**src/rtl/fx2_emu_pkg.sv**
```systemverilog
// Shared constants and types for the FX2 slave-FIFO host emulator.
package fx2_emu_pkg;

  localparam logic [1:0] FIFOADR_EP2 = 2'b00;
  localparam logic [1:0] FIFOADR_EP6 = 2'b10;

  localparam int FLG_EP2_NEMPTY = 0;
  localparam int FLG_EP6_NFULL  = 1;
  localparam int FLG_EP6_NPFULL = 2;

  localparam int ERR_STG_OVF  = 0;
  localparam int ERR_EP2_UNDR = 1;
  localparam int ERR_EP6_OVF  = 2;

  typedef struct packed {
    logic       last;
    logic [7:0] data;
  } ep6_entry_t;

endpackage

```
**src/rtl/fx2_sync_fifo.sv**
```systemverilog
// Single-clock FIFO with occupancy count and an OR-in port for the newest entry.
module fx2_sync_fifo #(
  parameter int WIDTH = 9,
  parameter int DEPTH = 64
) (
  input  logic                     clk,
  input  logic                     reset,
  input  logic                     push,
  input  logic [WIDTH-1:0]         din,
  input  logic                     pop,
  output logic [WIDTH-1:0]         dout,
  input  logic                     tail_set,
  input  logic [WIDTH-1:0]         tail_mask,
  output logic [$clog2(DEPTH):0]   count
);

  localparam int AW = $clog2(DEPTH);
  localparam int CW = AW + 1;

  logic [WIDTH-1:0] mem [DEPTH];
  logic [AW-1:0]    wr_ptr, rd_ptr, tail_ptr;
  logic             push_ok, pop_ok;

  assign push_ok  = push && (count != CW'(DEPTH));
  assign pop_ok   = pop && (count != '0);
  assign tail_ptr = wr_ptr - AW'(1);
  assign dout     = mem[rd_ptr];

  // Tail marking and push never target the same slot unless full, where push is blocked.
  always_ff @(posedge clk) begin
    if (push_ok)
      mem[wr_ptr] <= din;
    if (tail_set && (count != '0))
      mem[tail_ptr] <= mem[tail_ptr] | tail_mask;
  end

  always_ff @(posedge clk or posedge reset) begin
    if (reset) begin
      wr_ptr <= '0;
      rd_ptr <= '0;
      count  <= '0;
    end else begin
      if (push_ok) wr_ptr <= wr_ptr + AW'(1);
      if (pop_ok)  rd_ptr <= rd_ptr + AW'(1);
      count <= count + CW'(push_ok) - CW'(pop_ok);
    end
  end

endmodule

```
**src/rtl/fx2_host_emu.sv**
```systemverilog
// Host-side model of an FX2 slave FIFO: EP2 command buffer with staged commit,
// EP6 reply capture with packet-end marking and zero-length-packet counting.
module fx2_host_emu
  import fx2_emu_pkg::*;
#(
  parameter int CMD_DEPTH   = 16,
  parameter int REPLY_DEPTH = 64,
  parameter int PF_LEVEL    = REPLY_DEPTH - 4
) (
  input  logic       clk,
  input  logic       reset,
  input  logic [7:0] cmd_data,
  input  logic       cmd_wr,
  input  logic       cmd_commit,
  output logic       cmd_sent,
  input  logic [1:0] fifoadr,
  input  logic       slrd,
  input  logic       slwr,
  input  logic       sloe,
  input  logic       pktend,
  input  logic [7:0] fd_in,
  output logic [7:0] fd_out,
  output logic       fd_oe,
  output logic [2:0] flags,
  output logic [7:0] rep_data,
  output logic       rep_last,
  output logic       rep_valid,
  input  logic       rep_ready,
  output logic [2:0] err,
  output logic [7:0] zlp_count
);

  localparam int CAW = $clog2(CMD_DEPTH);
  localparam int PW  = CAW + 1;
  localparam int RCW = $clog2(REPLY_DEPTH) + 1;

  logic ep2_sel, ep6_sel;
  assign ep2_sel = (fifoadr == FIFOADR_EP2);
  assign ep6_sel = (fifoadr == FIFOADR_EP6);

  // ---------------- EP2: host -> device ----------------
  logic [7:0]    cmd_mem [CMD_DEPTH];
  logic [PW-1:0] wr_ptr, cm_ptr, rd_ptr;
  logic [PW-1:0] wr_nxt, cm_nxt, rd_nxt;
  logic          pending, pend_nxt, drained;
  logic          stg_ok, stg_ovf, rd_adv, ep2_undr;

  always_comb begin
    stg_ok   = cmd_wr && ((wr_ptr - rd_ptr) < PW'(CMD_DEPTH));
    stg_ovf  = cmd_wr && !stg_ok;
    rd_adv   = slrd && ep2_sel && (rd_ptr != cm_ptr);
    ep2_undr = slrd && ep2_sel && (rd_ptr == cm_ptr);
    wr_nxt   = wr_ptr + PW'(stg_ok);
    rd_nxt   = rd_ptr + PW'(rd_adv);
    cm_nxt   = cmd_commit ? wr_nxt : cm_ptr;
    pend_nxt = pending || cmd_commit;
    // Judged on next state so a commit landing on the drain cycle extends rather than double-pulses.
    drained  = pend_nxt && (rd_nxt == cm_nxt);
  end

  always_ff @(posedge clk) begin
    if (stg_ok)
      cmd_mem[wr_ptr[CAW-1:0]] <= cmd_data;
  end

  always_ff @(posedge clk or posedge reset) begin
    if (reset) begin
      wr_ptr   <= '0;
      cm_ptr   <= '0;
      rd_ptr   <= '0;
      pending  <= 1'b0;
      cmd_sent <= 1'b0;
    end else begin
      wr_ptr   <= wr_nxt;
      cm_ptr   <= cm_nxt;
      rd_ptr   <= rd_nxt;
      pending  <= pend_nxt && !drained;
      cmd_sent <= drained;
    end
  end

  assign fd_out = cmd_mem[rd_ptr[CAW-1:0]];
  assign fd_oe  = sloe && ep2_sel;

  // ---------------- EP6: device -> host ----------------
  ep6_entry_t     ep6_din, ep6_dout, ep6_mask;
  logic [RCW-1:0] ep6_cnt;
  logic           ep6_wr, ep6_end, ep6_full, ep6_push, ep6_pop;
  logic           ep6_ovf, tail_set, zlp_inc, pushed_since;

  always_comb begin
    ep6_wr   = slwr && ep6_sel;
    ep6_end  = pktend && ep6_sel;
    ep6_full = (ep6_cnt == RCW'(REPLY_DEPTH));
    ep6_push = ep6_wr && !ep6_full;
    ep6_ovf  = ep6_wr && ep6_full;
    ep6_pop  = rep_valid && rep_ready;
    ep6_din  = '{last: ep6_end, data: fd_in};
    ep6_mask = '{last: 1'b1, data: 8'h00};
    tail_set = ep6_end && !ep6_push && pushed_since;
    zlp_inc  = ep6_end && !ep6_push && !pushed_since;
  end

  fx2_sync_fifo #(
    .WIDTH ($bits(ep6_entry_t)),
    .DEPTH (REPLY_DEPTH)
  ) u_ep6 (
    .clk       (clk),
    .reset     (reset),
    .push      (ep6_push),
    .din       (ep6_din),
    .pop       (ep6_pop),
    .dout      (ep6_dout),
    .tail_set  (tail_set),
    .tail_mask (ep6_mask),
    .count     (ep6_cnt)
  );

  always_ff @(posedge clk or posedge reset) begin
    if (reset) begin
      pushed_since <= 1'b0;
      zlp_count    <= '0;
    end else begin
      if (ep6_end)
        pushed_since <= 1'b0;
      else if (ep6_push)
        pushed_since <= 1'b1;
      if (zlp_inc && (zlp_count != 8'hFF))
        zlp_count <= zlp_count + 8'd1;
    end
  end

  assign rep_valid = (ep6_cnt != '0);
  assign rep_data  = ep6_dout.data;
  assign rep_last  = ep6_dout.last;

  // ---------------- status ----------------
  logic [2:0] err_set;

  always_comb begin
    err_set               = '0;
    err_set[ERR_STG_OVF]  = stg_ovf;
    err_set[ERR_EP2_UNDR] = ep2_undr;
    err_set[ERR_EP6_OVF]  = ep6_ovf;
  end

  always_ff @(posedge clk or posedge reset) begin
    if (reset) err <= '0;
    else       err <= err | err_set;
  end

  // Decoded from registered pointers/count, so flags show post-edge state.
  always_comb begin
    flags                 = '0;
    flags[FLG_EP2_NEMPTY] = (rd_ptr != cm_ptr);
    flags[FLG_EP6_NFULL]  = !ep6_full;
    flags[FLG_EP6_NPFULL] = (ep6_cnt < RCW'(PF_LEVEL));
  end

endmodule

```
**config.mk**
```make
export PLATFORM = ihp-sg13g2
export DESIGN_NAME = fx2_host_emu
export DESIGN_NICKNAME = d
export VERILOG_FILES = /design/src/rtl/fx2_emu_pkg.sv /design/src/rtl/fx2_sync_fifo.sv /design/src/rtl/fx2_host_emu.sv
export SDC_FILE = /design/constraint.sdc
export NUM_CORES = 1
export LEC_CHECK = 0
export BUFFER_PORTS_ARGS = -buffer_cell sg13g2_buf_2
export CORE_ASPECT_RATIO = 0.75
export CORE_UTILIZATION = 35
export DETAILED_ROUTE_END_ITERATION = 8
export PLACE_DENSITY_LB_ADDON = 0.08
export RECOVER_POWER = 25
export SLEW_MARGIN = 30
export SYNTH_ARGS = -nofsm -noshare
export SYNTH_HDL_FRONTEND = slang
export SYNTH_SLANG_ARGS = --single-unit
export TNS_END_PERCENT = 100
```
**constraint.sdc**
```tcl
create_clock -name clk -period 2.68 [get_ports clk]
set_input_delay 0.536 -clock clk [delete_from_list [all_inputs] [get_ports clk]]
set_output_delay 0.536 -clock clk [all_outputs]
set_load 0.05 [all_outputs]
```
Yosys cells after proc, flatten, opt, wreduce, memory -nomap -nowiden:

Memory sizes are Yosys's and may differ from the RTL's.
Cells that the tools add are included.

* reductions and logical operators: 31
* equal/unequal tests: 8
* order comparisons: 2
* shift-type cells: 0
* multipliers: 0
* divide/modulo/power cells: 0
* $add $sub $neg: 9
* mux-type cells: 12
* bitwise operators: 1

Operators by type and width (count)
* logical AND 1 bit: 20
* adder 6 x 1 -> 6 bit, second input constant: 2
* adder 5 x 1 -> 5 bit: 2
* == test 5 bit: 2
* two-way mux 9 bit: 1
* OR reduction 9 bit: 1
* adder 8 x 1 -> 8 bit, second input constant: 1
* two-way mux 1 bit: 8
* != test 8 bit, second input constant: 1
* adder 7 x 1 -> 7 bit: 1
* == test 7 bit, second input constant: 1
* less-than comparator 7 x 6 -> 1 bit, second input constant: 1
* != test 7 bit, second input constant: 1
* nonzero test 7 bit: 1
* subtractor 7 x 1 -> 7 bit: 1
* two-way mux 6 bit: 1
* subtractor 6 x 1 -> 6 bit, second input constant: 1
* zero test 1 bit: 5
* less-than comparator 5 bit, second input constant: 1
* two-way mux 5 bit: 1
* != test 5 bit: 1
* subtractor 5 bit: 1
* OR 3 bit: 1
* == test 2 bit, second input constant: 1
* 6 further kinds: 6

* register bits: 48
* memories: 2
* input bits: 27
* memory bits (read-only): 0
* word-level logic and storage cells: 76
* output and inout port bits: 34
* latch bits: 0
* RAM bits: 704

Memories
* u_ep6.mem: words 64, width 9, rd ports 1, clocked after memory_dff 0, wr ports 1, line fx2_sync_fifo.sv:20 `logic [WIDTH-1:0] mem [DEPTH];`
* cmd_mem: words 16, width 8, rd ports 1, clocked after memory_dff 0, wr ports 1, line fx2_host_emu.sv:42 `logic [7:0] cmd_mem [CMD_DEPTH];`

Logic depth before layout (Yosys ltp):

Gate-level depths: netlist of the first run.

* depth in word-level cells: 12
* gate-level depth with buffers: 16
* mapped depth without buffers: 9

Modules after synthesis:

A second synthesis of the first run with hierarchy kept.

* cell total of the unflattened synthesis: 4523
* area, all modules: 87668.3 um2

By module, submodules not included
* fx2_sync_fifo: cells an instance 3947, sequential area each 29148.3 um2, area an instance 73581.4 um2, instances 1
* fx2_host_emu: cells an instance 576, sequential area each 7691.2 um2, area an instance 14086.9 um2, instances 1

Worst setup path before layout of the first run:

Ideal clock, no wire load.

* path type: register to output
* start: register u_ep6.rd_ptr[0]
* end: output port rep_data[0]
* arrival: 1.813 ns
* buffers on the path: 4
* required time: 2.144 ns
* setup slack: 0.331 ns
* cell stages (with the launch flop): 8
* path through: dfrbpq_1 buf_1 buf_2 buf_2 buf_1 mux4_1 mux4_1 mux4_1

* cells in the longest elaborated chain, start to end: 1

Ends and longest elaborated chain
* start, declared: line fx2_sync_fifo.sv:21 `logic [AW-1:0] wr_ptr, rd_ptr, tail_ptr;`
* start signal, assigned: line fx2_sync_fifo.sv:44 `if (pop_ok) rd_ptr <= rd_ptr + AW'(1);`
* memory (64 x 9 bit)
* end, declared: line fx2_host_emu.sv:25 `output logic [7:0] rep_data,`

Every way passes these cells.

Final worst setup path of the first run:

* start: register u_ep6.rd_ptr[0]
* end: output port rep_data[4]

The elaborated chain is that of the path after synthesis.

==> results.sh, run 1 <==
export IMPL_tritoncts="built"
export IMPL_clkSinkCount=752
export IMPL_nNetsFinal=3374
export IMPL_dp_hpwl_um=97700
export IMPL_gp_congestion=0.468
export IMPL_timing_final_crit_share_pct=92.8
export IMPL_worstPathMaxFanout=8
export IMPL_overflow=0
export IMPL_critPathArrivalTime_ns=1.95
export IMPL_r2r_cells=11
export IMPL_ioPinCount=61
export IMPL_hold_path_class="flip-flop to flip-flop"
export IMPL_postCtsHoldBufs=0
export IMPL_viasPerCell=6.01
export IMPL_criticalPathCategory="flip-flop to output port"
export IMPL_clk_pin_slew_ns=0.03
export IMPL_wl_per_cell_um=39.2
export IMPL_synth_common_cells="dfrbpq_1, mux2_1, mux4_1"
export IMPL_num_vias=20100
export IMPL_hold_depth=2
export IMPL_root_buffer="buf_16"
export IMPL_finClkSkew_ns=0.0113
export IMPL_design_area_um2=76300
export IMPL_path_cells="buf_16 > buf_8 > buf_8 > buf_1 > mux4_1 > mux4_1 > mux4_1 > buf_4"
export IMPL_antenna_found_initial=0
export IMPL_drt_initial_drc_count=674
export IMPL_power_frac_seq_pct=49.7
export IMPL_die_w_um=533
export IMPL_crit_slowest_cell="mux4_1"
export IMPL_fin_crit_ns=2.49
export IMPL_max_freq_mhz=402
export IMPL_layout_drive_gt1_share_pct=9.59
export IMPL_slew_violations=0
export IMPL_hold_viol_final=0
export IMPL_p_sw_share_pct=21.4
export IMPL_io_buffers=60
export IMPL_yosysSeqAreaShare_pct=56.5
export IMPL_post_route_util_pct=41.4
export IMPL_relSlewSlack_pct=80.6
export IMPL_grt_pass1_wl_um=190000
export IMPL_grt_setup_unrepaired="yes"
export IMPL_power_frac_clock_pct=25.1
export IMPL_drtAntennaViolNets=0
export IMPL_syn_inst=2428
export IMPL_core_area_um2=184000
export IMPL_p_per_area_nw_per_um2=497
export IMPL_ir_drop_mv=7.19
export IMPL_yosys_top_cells_area="dfrbpq_1, mux2_1, mux4_1, buf_1, nand2_1"
export IMPL_place_area_um2=70700
export IMPL_antennaDiodeCount=0
export IMPL_start_kind="flip-flop"
export IMPL_power_internal_mw=29.8
export IMPL_yosysMostFrequentCell="dfrbpq_1"
export IMPL_std_cell_rows=98
export IMPL_synth_largest_area_cell="dfrbpq_1"
export IMPL_synth_cell_type_count=40
export IMPL_grt_pass1_vias=23000
export IMPL_grt_usage_pct=7.77
export IMPL_num_tap_cells=0
export IMPL_cts_buffers_inserted=111
export IMPL_switchingPower_mw=8.11
export IMPL_max_stage_delay_ns=0.28
export IMPL_drt_first_pass_iters=4
export IMPL_netlist_area_um2=65100
export IMPL_finalSetupViolCount=0
export IMPL_cp_common_cell="mux4_1"
export IMPL_die_y_um=409
export IMPL_grt_max_degree=17
export IMPL_synthFlopType="dfrbpq_1"
export IMPL_area_delta_synth_final_pct=17.1
export IMPL_cts_max_path_buffers=3
export IMPL_comb_power_share_pct=25.2
export IMPL_htree_levels=4
export IMPL_synth_top_cell_area_share_pct=56.5
export IMPL_drcViolationCount=0
export IMPL_ys_warn_count=1
export IMPL_drv_fanout=1
export IMPL_violations="max-fanout violations"
export IMPL_start_util_pct=35.3
export IMPL_cp_required_ns=2.14
export IMPL_die_area_um2=218000
export IMPL_tightest_slew_ns=0.488
export IMPL_ys_seq_elements=752
export IMPL_drt_total_wl_um=131000
export IMPL_cap_violations=0
export IMPL_clk_latency_ns=0.36
export IMPL_p_leak_nw=7250
export IMPL_status="finished with violations"
export IMPL_syn_avg_cell_area_um2=26.8
export IMPL_cp_end_kind="output port"
==> through the flow <==
step                      setup WS [ns]  std cells  TNS, ns  power (mW)  hold slack [ns]
after floorplan                   0.331       3131        0        26.2            0.262
after global placement            0.132       3229        0        28.3            0.272
after detailed placement         0.0851       3229        0        28.3            0.275
after CTS                      -0.00711       3342  -0.0205        38.1            0.275
after global routing            -0.0225       3347   -0.112        39.2            0.293
final                             0.193       3347        0        37.9            0.285
==> worst paths after layout <==
check / slack, ns / endpoint / from
worst max register to register: 0.38 / u_ep6.mem[31][5] / u_ep6.count[1]
worst max-delay path: 0.19 / rep_data[4] / u_ep6.rd_ptr[0]
worst min register to register: 0.28 / u_ep6.mem[59][8] / u_ep6.mem[59][8]
worst min-delay path: 0.28 / u_ep6.mem[59][8] / u_ep6.mem[59][8]
min in group asynchronous: 0.54 / cm_ptr[0] / reset
max in group asynchronous: 1.70 / u_ep6.count[4] / reset
==> cell families after synthesis <==
logic type / synth area share (%)
XOR/XNOR: 0.936
AO/OA/AOI/OAI: 1.13
AND/OR/NAND/NOR: 4.34
flip-flops: 56.5
other: 0.0111
multiplexers: 32.4
buffers and inverters: 4.68
==> flip-flops by register name (all words and copies together), names as in the netlist, 3 cells and up <==
register      flops
cm_ptr            5
u_ep6.wr_ptr      6
u_ep6.mem       576
zlp_count         8
u_ep6.rd_ptr      6
u_ep6.count       7
err               3
cmd_mem         128
rd_ptr            5
wr_ptr            5
==> power by group through the flow <==
stage / registers (mW) / clock network [mW] / logic [mW]
6_report: 18.8 / 9.52 / 9.58
5_1_grt: 19.0 / 10.1 / 10.2
4_1_cts: 18.8 / 9.65 / 9.57
3_5_place_dp: 19.0 / 0 / 9.37
3_3_place_gp: 18.9 / 0 / 9.37
2_1_floorplan: 18.6 / 0 / 7.67
==> timing repair <==
action / CTS / global route
setup buffers: 0 / 5
endpoints found under the setup margin: 9 / 17
endpoints found under the hold margin: 0 / 0
resized for setup: 48 / 24
==> critical path: cells and delay by family (launching register included) <==
kind                   cells  cell delay, ns
buffers and inverters      5            0.57
flip-flops                 1            0.21
multiplexers               3            0.81
==> per-layer routing <==
layer | wire [um] | share of wire, % | GRT usage, % | up-vias
Metal2 | 60400 | 46 | 15.6 | 9295
Metal3 | 70400 | 54 | 15.4 | 88
Metal5 | 0 | 0 | 0 | -
Metal1 | - | - | - | 10700
Metal4 | 307 | 0.23 | 0 | 0
==> final cells by class <==
type	count	area, um2
Fill cell	10600	108000
Sequential cell	752	36800
Multi-Input combinational cell	1357	25300
Clock buffer	113	5130
Tie cell	704	5110
Timing Repair Buffer	398	3840
Inverter	23	127
==> cell usage in the layout, fill, tap and decap left out, types with 36 or more instances in the layout <==
cell type,synthesis,layout
dfrbpq_1,752,751
xnor2_1,36,36
nor2_1,42,42
buf_16,1,117
tiehi,1,704
o21ai_1,46,46
mux2_1,687,687
buf_2,76,127
nand2_1,147,147
mux4_1,226,226
buf_1,161,216
Power figures use the tool's default switching activity.
==> inputs of run 2 (changes only) <==
ABC_CLOCK_PERIOD_IN_PS = 2680   (was unset)
CTS_BUF_LIST = sg13g2_buf_2   (was unset)
==> run 2 against run 1 <==
The run ends with max-fanout violations, negative setup slack unresolved; utilization fell by 0.53 points; critical path depth rose by 2; count of clock-buffer cells in the layout rose by 128; worst setup slack got worse by 0.40 ns; first-iteration DRC count rose by 14%; wire length rose by 2.0%; hold slack improved by 0.0058 ns; die area did not move; via count rose by 4.4%; maximum frequency fell by 14%; sequential share of layout area rose by 0.63 points; highest routed layer is now Metal5.
==> results.sh, run 2 (synthesis gave the netlist of run 1 again) <==
export IMPL_setup_ws_ns=-0.210
export IMPL_nNetsFinal=3539
export IMPL_metal3_length_um=71100
export IMPL_holdPathEnd="u_ep6.mem[35][8]"
export IMPL_layout_commonest_cell="dfrbpq_1"
export IMPL_max_stage_delay_ns=0.28
export IMPL_io_buffers=60
export IMPL_p_per_area_nw_per_um2=450
export IMPL_layout_drive_gt1_share_pct=13.2
export IMPL_fillers=10800
export IMPL_root_buffer="buf_2"
export IMPL_finClkSkew_ns=0.0336
export IMPL_hold_depth=2
export IMPL_grt_pass1_vias=23800
export IMPL_clk_latency_ns=0.80
export IMPL_criticalPathCategory="flip-flop to output port"
export IMPL_comb_power_share_pct=30.4
export IMPL_largest_reg_flops=576
export IMPL_timing_final_crit_share_pct=108
export IMPL_ioPinCount=61
export IMPL_die_y_um=409
export IMPL_htree_levels=5
export IMPL_finalSetupViolCount=14
export IMPL_ff2ff_setup_slack_ns=0.22
export IMPL_relSlewSlack_pct=81.5
export IMPL_fin_crit_ns=2.89
export IMPL_min_from="u_ep6.mem[35][8]"
export IMPL_start_util_pct=35.3
export IMPL_design_area_um2=75300
export IMPL_std_cell_rows=98
export IMPL_hold_viol_final=0
export IMPL_start_kind="flip-flop"
export IMPL_num_vias=21000
export IMPL_tritoncts="built"
export IMPL_p_leak_nw=7220
export IMPL_cp_top_family="multiplexers"
export IMPL_power_internal_mw=26.0
export IMPL_whs_ns=0.290
export IMPL_cp_num_buf_inv=5
export IMPL_switchingPower_mw=7.84
export IMPL_num_tap_cells=0
export IMPL_cts_buffers_inserted=229
export IMPL_power_frac_clock_pct=14.4
export IMPL_crit_reg2reg_capture="u_ep6.mem[31][5]"
export IMPL_path_cells="buf_16 > buf_8 > buf_8 > mux4_1 > mux4_1 > nor2b_2 > a21oi_2 > o21ai_1 > buf_2 > buf_8"
export IMPL_cp_required_ns=2.14
export IMPL_overflow=0
export IMPL_violations="max-fanout violations, negative setup slack"
export IMPL_hold_path_class="flip-flop to flip-flop"
export IMPL_ir_drop_mv=4.85
export IMPL_layout_common_cells="dfrbpq_1, tiehi, mux2_1"
export IMPL_area_delta_synth_final_pct=15.6
export IMPL_largest_register="u_ep6.mem"
export IMPL_drt_initial_drc_count=770
export IMPL_drtAntennaViolNets=0
export IMPL_die_area_um2=218000
export IMPL_worstPathMaxFanout=7
export IMPL_grt_pass1_wl_um=194000
export IMPL_r2r_cells=11
export IMPL_crit_slowest_cell="mux4_1"
export IMPL_drcViolationCount=0
export IMPL_place_area_um2=70700
export IMPL_dp_hpwl_um=97700
export IMPL_drt_total_wl_um=134000
export IMPL_clk_pin_slew_ns=0.05
export IMPL_cts_max_path_buffers=4
export IMPL_die_w_um=533
export IMPL_metal4_length_um=1110
export IMPL_clkSinkCount=752
export IMPL_core_area_um2=184000
export IMPL_cp_common_cell="buf_8"
export IMPL_tightest_slew_ns=0.463
export IMPL_grt_usage_pct=7.89
export IMPL_slew_violations=0
export IMPL_wl_metal2_um=61400
export IMPL_critPathArrivalTime_ns=2.35
export IMPL_place_ws_ns=0.0851
export IMPL_antenna_found_initial=1
export IMPL_grt_max_degree=17
export IMPL_p_sw_share_pct=23.1
export IMPL_cp_end_kind="output port"
export IMPL_gp_congestion=0.468
export IMPL_wl_per_cell_um=36.9
export IMPL_cap_violations=0
export IMPL_drv_fanout=1
export IMPL_max_freq_mhz=346
export IMPL_drt_first_pass_iters=4
export IMPL_r2r_start="u_ep6.count[1]"
export IMPL_status="finished with violations"
export IMPL_power_frac_seq_pct=55.2
export IMPL_viasPerCell=5.79
export IMPL_grt_setup_unrepaired="yes"
-- run 2: through the flow --
stage                     util (%)  TNS, ns  std cells  power, mW
after global placement        38.4        0       3229       28.3
after CTS                     40.6    -3.34       3605       33.7
after floorplan                  -        0       3131       26.2
after global routing          40.9    -8.49       3626       35.3
after detailed placement      38.4        0       3229       28.3
final                         40.9    -1.72       3626       33.9
-- run 2: tightest hold or removal path, cell delays in order, from the launching register on --
cell and delay [ns]:
dfrbpq_1 0.19, nand2_1 0.04, o21ai_1 0.04
-- run 2: timing repair --
item / CTS / global route
pin swaps: 0 / 1
cloned: 0 / 0
resized for setup: 117 / 47
hold buffers: 23 / 4
endpoints found under the hold margin: 62 / 8
setup buffers: 9 / 17
endpoints found under the setup margin: 18 / 18
-- run 2: cell type report --
class	count	area, um2	share of cell area [%]
inverters	23	127	0.169
clock buffers	241	2190	2.90
flip-flops and latches	752	36800	48.9
tie cells	704	5110	6.78
diodes	1	5.44	0.00723
multi-input cells	1357	25200	33.5
clock inverters	103	582	0.773
repair buffers	445	5230	6.95
-- run 2: routing by layer --
metal	up-vias	global-route usage (%)	part of all wire [%]
Metal1	11100	-	-
Metal2	9762	16.1	46
Metal3	110	15.4	53
Metal4	2	0	0.83
Metal5	-	0	0.016
-- run 2: worst max-delay path by stage --
stage	depth (start not counted)	endpoint	start
after global placement	11	u_ep6.mem[8][1]	fifoadr[1]
after CTS	10	rep_data[6]	u_ep6.rd_ptr[1]
after detailed placement	10	u_ep6.mem[11][8]	fifoadr[1]
after floorplan	7	rep_data[0]	u_ep6.rd_ptr[0]
final	10	rep_data[5]	u_ep6.rd_ptr[0]
after global routing	10	rep_data[6]	u_ep6.rd_ptr[0]
-- run 2: power by group through the flow --
stage,clock network [mW],logic (mW),registers (mW)
3_3_place_gp,0,9.37,18.9
2_1_floorplan,0,7.67,18.6
4_1_cts,4.96,10.1,18.7
5_1_grt,5.52,10.9,18.8
3_5_place_dp,0,9.37,19.0
6_report,4.88,10.3,18.7
==> inputs of run 3 (changes only) <==
MAX_ROUTING_LAYER = Metal4   (was unset)
==> run 3 against run 2 <==
The run still ends with max-fanout violations, negative setup slack unresolved; clock skew fell by 0.0020 ns; non-clock buffer count did not move; sequential power barely moved; register-to-register slack barely moved; flip-flop and latch count did not move; die area did not move; global-route usage rose by 3.0 points; sequential share of layout area barely moved; critical endpoint is now rep_data[4]; highest routed layer is now Metal4.
==> results.sh, run 3 (synthesis gave the netlist of run 1 again) <==
export IMPL_status="finished with violations"
export IMPL_violations="max-fanout violations, negative setup slack"
export IMPL_drtAntennaViolNets=0
export IMPL_core_area_um2=184000
export IMPL_dp_hpwl_um=97700
export IMPL_area_delta_synth_final_pct=15.6
export IMPL_drv_fanout=1
export IMPL_p_leak_nw=7220
export IMPL_clk_latency_ns=0.82
export IMPL_post_route_util_pct=40.8
export IMPL_grt_pass1_wl_um=194000
export IMPL_overflow=0
export IMPL_grt_usage_pct=10.9
export IMPL_cp_depth=7
export IMPL_worstSetupStartpoint="u_ep6.rd_ptr[0]"
export IMPL_r2r_start="u_ep6.count[1]"
export IMPL_fin_crit_ns=2.89
export IMPL_cp_num_buf_inv=4
export IMPL_path_cells="buf_16 > buf_8 > buf_2 > mux4_1 > mux4_1 > mux4_1 > buf_8"
export IMPL_layout_commonest_cell="dfrbpq_1"
export IMPL_place_ws_ns=0.0851
export IMPL_grt_pass1_vias=24000
export IMPL_max_freq_mhz=346
export IMPL_nNetsFinal=3539
export IMPL_wl_per_cell_um=36.9
export IMPL_p_total_mw=33.9
export IMPL_drt_total_wl_um=134000
export IMPL_hold_viol_final=0
export IMPL_die_w_um=533
export IMPL_r2r_cells=11
export IMPL_grt_max_degree=17
export IMPL_ir_drop_mv=4.90
export IMPL_layout_common_cells="dfrbpq_1, tiehi, mux2_1"
export IMPL_crit_reg2reg_capture="u_ep6.mem[39][5]"
export IMPL_drcViolationCount=0
export IMPL_cp_required_ns=2.14
export IMPL_num_vias=20900
export IMPL_timing_final_crit_share_pct=108
export IMPL_std_cell_rows=98
export IMPL_drt_initial_drc_count=724
export IMPL_cap_violations=0
export IMPL_finalSetupViolCount=13
export IMPL_hold_path_class="flip-flop to flip-flop"
export IMPL_cts_buffers_inserted=229
export IMPL_htree_levels=5
export IMPL_cp_top_family="multiplexers"
export IMPL_die_y_um=409
export IMPL_clk_pin_slew_ns=0.05
export IMPL_critPathArrivalTime_ns=2.35
export IMPL_ioPinCount=61
export IMPL_root_buffer="buf_2"
export IMPL_place_area_um2=70700
export IMPL_largest_reg_flops=576
export IMPL_relSlewSlack_pct=82.4
export IMPL_drt_first_pass_iters=7
export IMPL_endpoint="rep_data[4]"
export IMPL_p_per_area_nw_per_um2=450
export IMPL_design_area_um2=75300
export IMPL_cp_common_cell="mux4_1"
export IMPL_antenna_found_initial=1
export IMPL_criticalPathCategory="flip-flop to output port"
export IMPL_gp_congestion=0.577
export IMPL_clkSinkCount=752
export IMPL_tightest_slew_ns=0.442
export IMPL_cts_max_path_buffers=4
export IMPL_largest_register="u_ep6.mem"
export IMPL_num_tap_cells=0
export IMPL_start_kind="flip-flop"
export IMPL_start_util_pct=35.3
export IMPL_tritoncts="built"
export IMPL_max_stage_delay_ns=0.31
export IMPL_grt_setup_unrepaired="yes"
export IMPL_viasPerCell=5.77
export IMPL_cp_end_kind="output port"
export IMPL_worstPathMaxFanout=7
export IMPL_finClkSkew_ns=0.0316
export IMPL_crit_slowest_cell="mux4_1"
export IMPL_slew_violations=0
export IMPL_layout_drive_gt1_share_pct=13.2
export IMPL_die_area_um2=218000
export IMPL_setup_ws_ns=-0.211
export IMPL_ff2ff_setup_slack_ns=0.23
export IMPL_io_buffers=60
## run 3: cell types whose count changed in the layout (fill, tap and decap cells not counted)
cell    before  now
buf_2      348  347
buf_16      16   15
buf_1      216  217
buf_8       42   43
## run 3: where the power goes
| part | internal [mW] | switching [mW] | total (mW) |
|---|---|---|---|
| Sequential | 17.8 | 0.858 | 18.7 |
| Combinational | 6.30 | 4.00 | 10.3 |
| Clock | 1.89 | 3.01 | 4.91 |
## run 3: cell type report
class / count / area (um2)
Inverter: 23 / 127
Multi-Input combinational cell: 1357 / 25200
Fill cell: 10800 / 109000
Clock buffer: 241 / 2190
Clock inverter: 103 / 582
Antenna cell: 1 / 5.44
Tie cell: 704 / 5110
Sequential cell: 752 / 36800
Timing Repair Buffer: 445 / 5210
## run 3: how the worst min path moves through the flow
stage,startpoint,to,slack (ns),cells after the start
floorplan,u_ep6.mem[33][8],u_ep6.mem[33][8],0.26,2
global placement,u_ep6.mem[62][8],u_ep6.mem[62][8],0.27,2
CTS,reset,cm_ptr[0],0.01,2
global route,cmd_data[5],cmd_mem[7][5],0.14,3
finish,u_ep6.mem[59][8],u_ep6.mem[59][8],0.29,2
detailed placement,err[1],err[1],0.27,2
## run 3: per-stage QoR
step,cells,hold slack [ns],setup TNS (ns)
global placement,3229,0.272,0
finish,3626,0.291,-1.95
floorplan,3131,0.262,0
detailed placement,3229,0.275,0
CTS,3605,0.0104,-3.34
global route,3626,0.136,-8.46
## run 3: per-layer routing
| metal | up-vias | routed length [um] | track usage, % |
|---|---|---|---|
| Metal5 | - | 0 | - |
| Metal4 | 0 | 819 | 0 |
| Metal3 | 121 | 71000 | 15.3 |
| Metal2 | 9674 | 61900 | 16.2 |
| Metal1 | 11100 | - | - |
## run 3: repair_timing
action,4_1_cts,5_1_grt
setup buffers,9,17
pin swaps,0,1
setup endpoints to repair,18,18
hold buffers,23,4
hold endpoints to repair,62,8
gates resized for setup,117,47
cloned,0,0
## run 3: worst reg2reg max path: stages, from the launching register on
cell	delay, ns
dfrbpq_1	0.26
nor4_1	0.33
nand3_1	0.19
buf_1	0.14
nor2b_1	0.13
nand2_1	0.11
buf_1	0.21
nor2_1	0.08
buf_1	0.30
nand2_1	0.16
buf_2	0.21
mux2_1	0.20
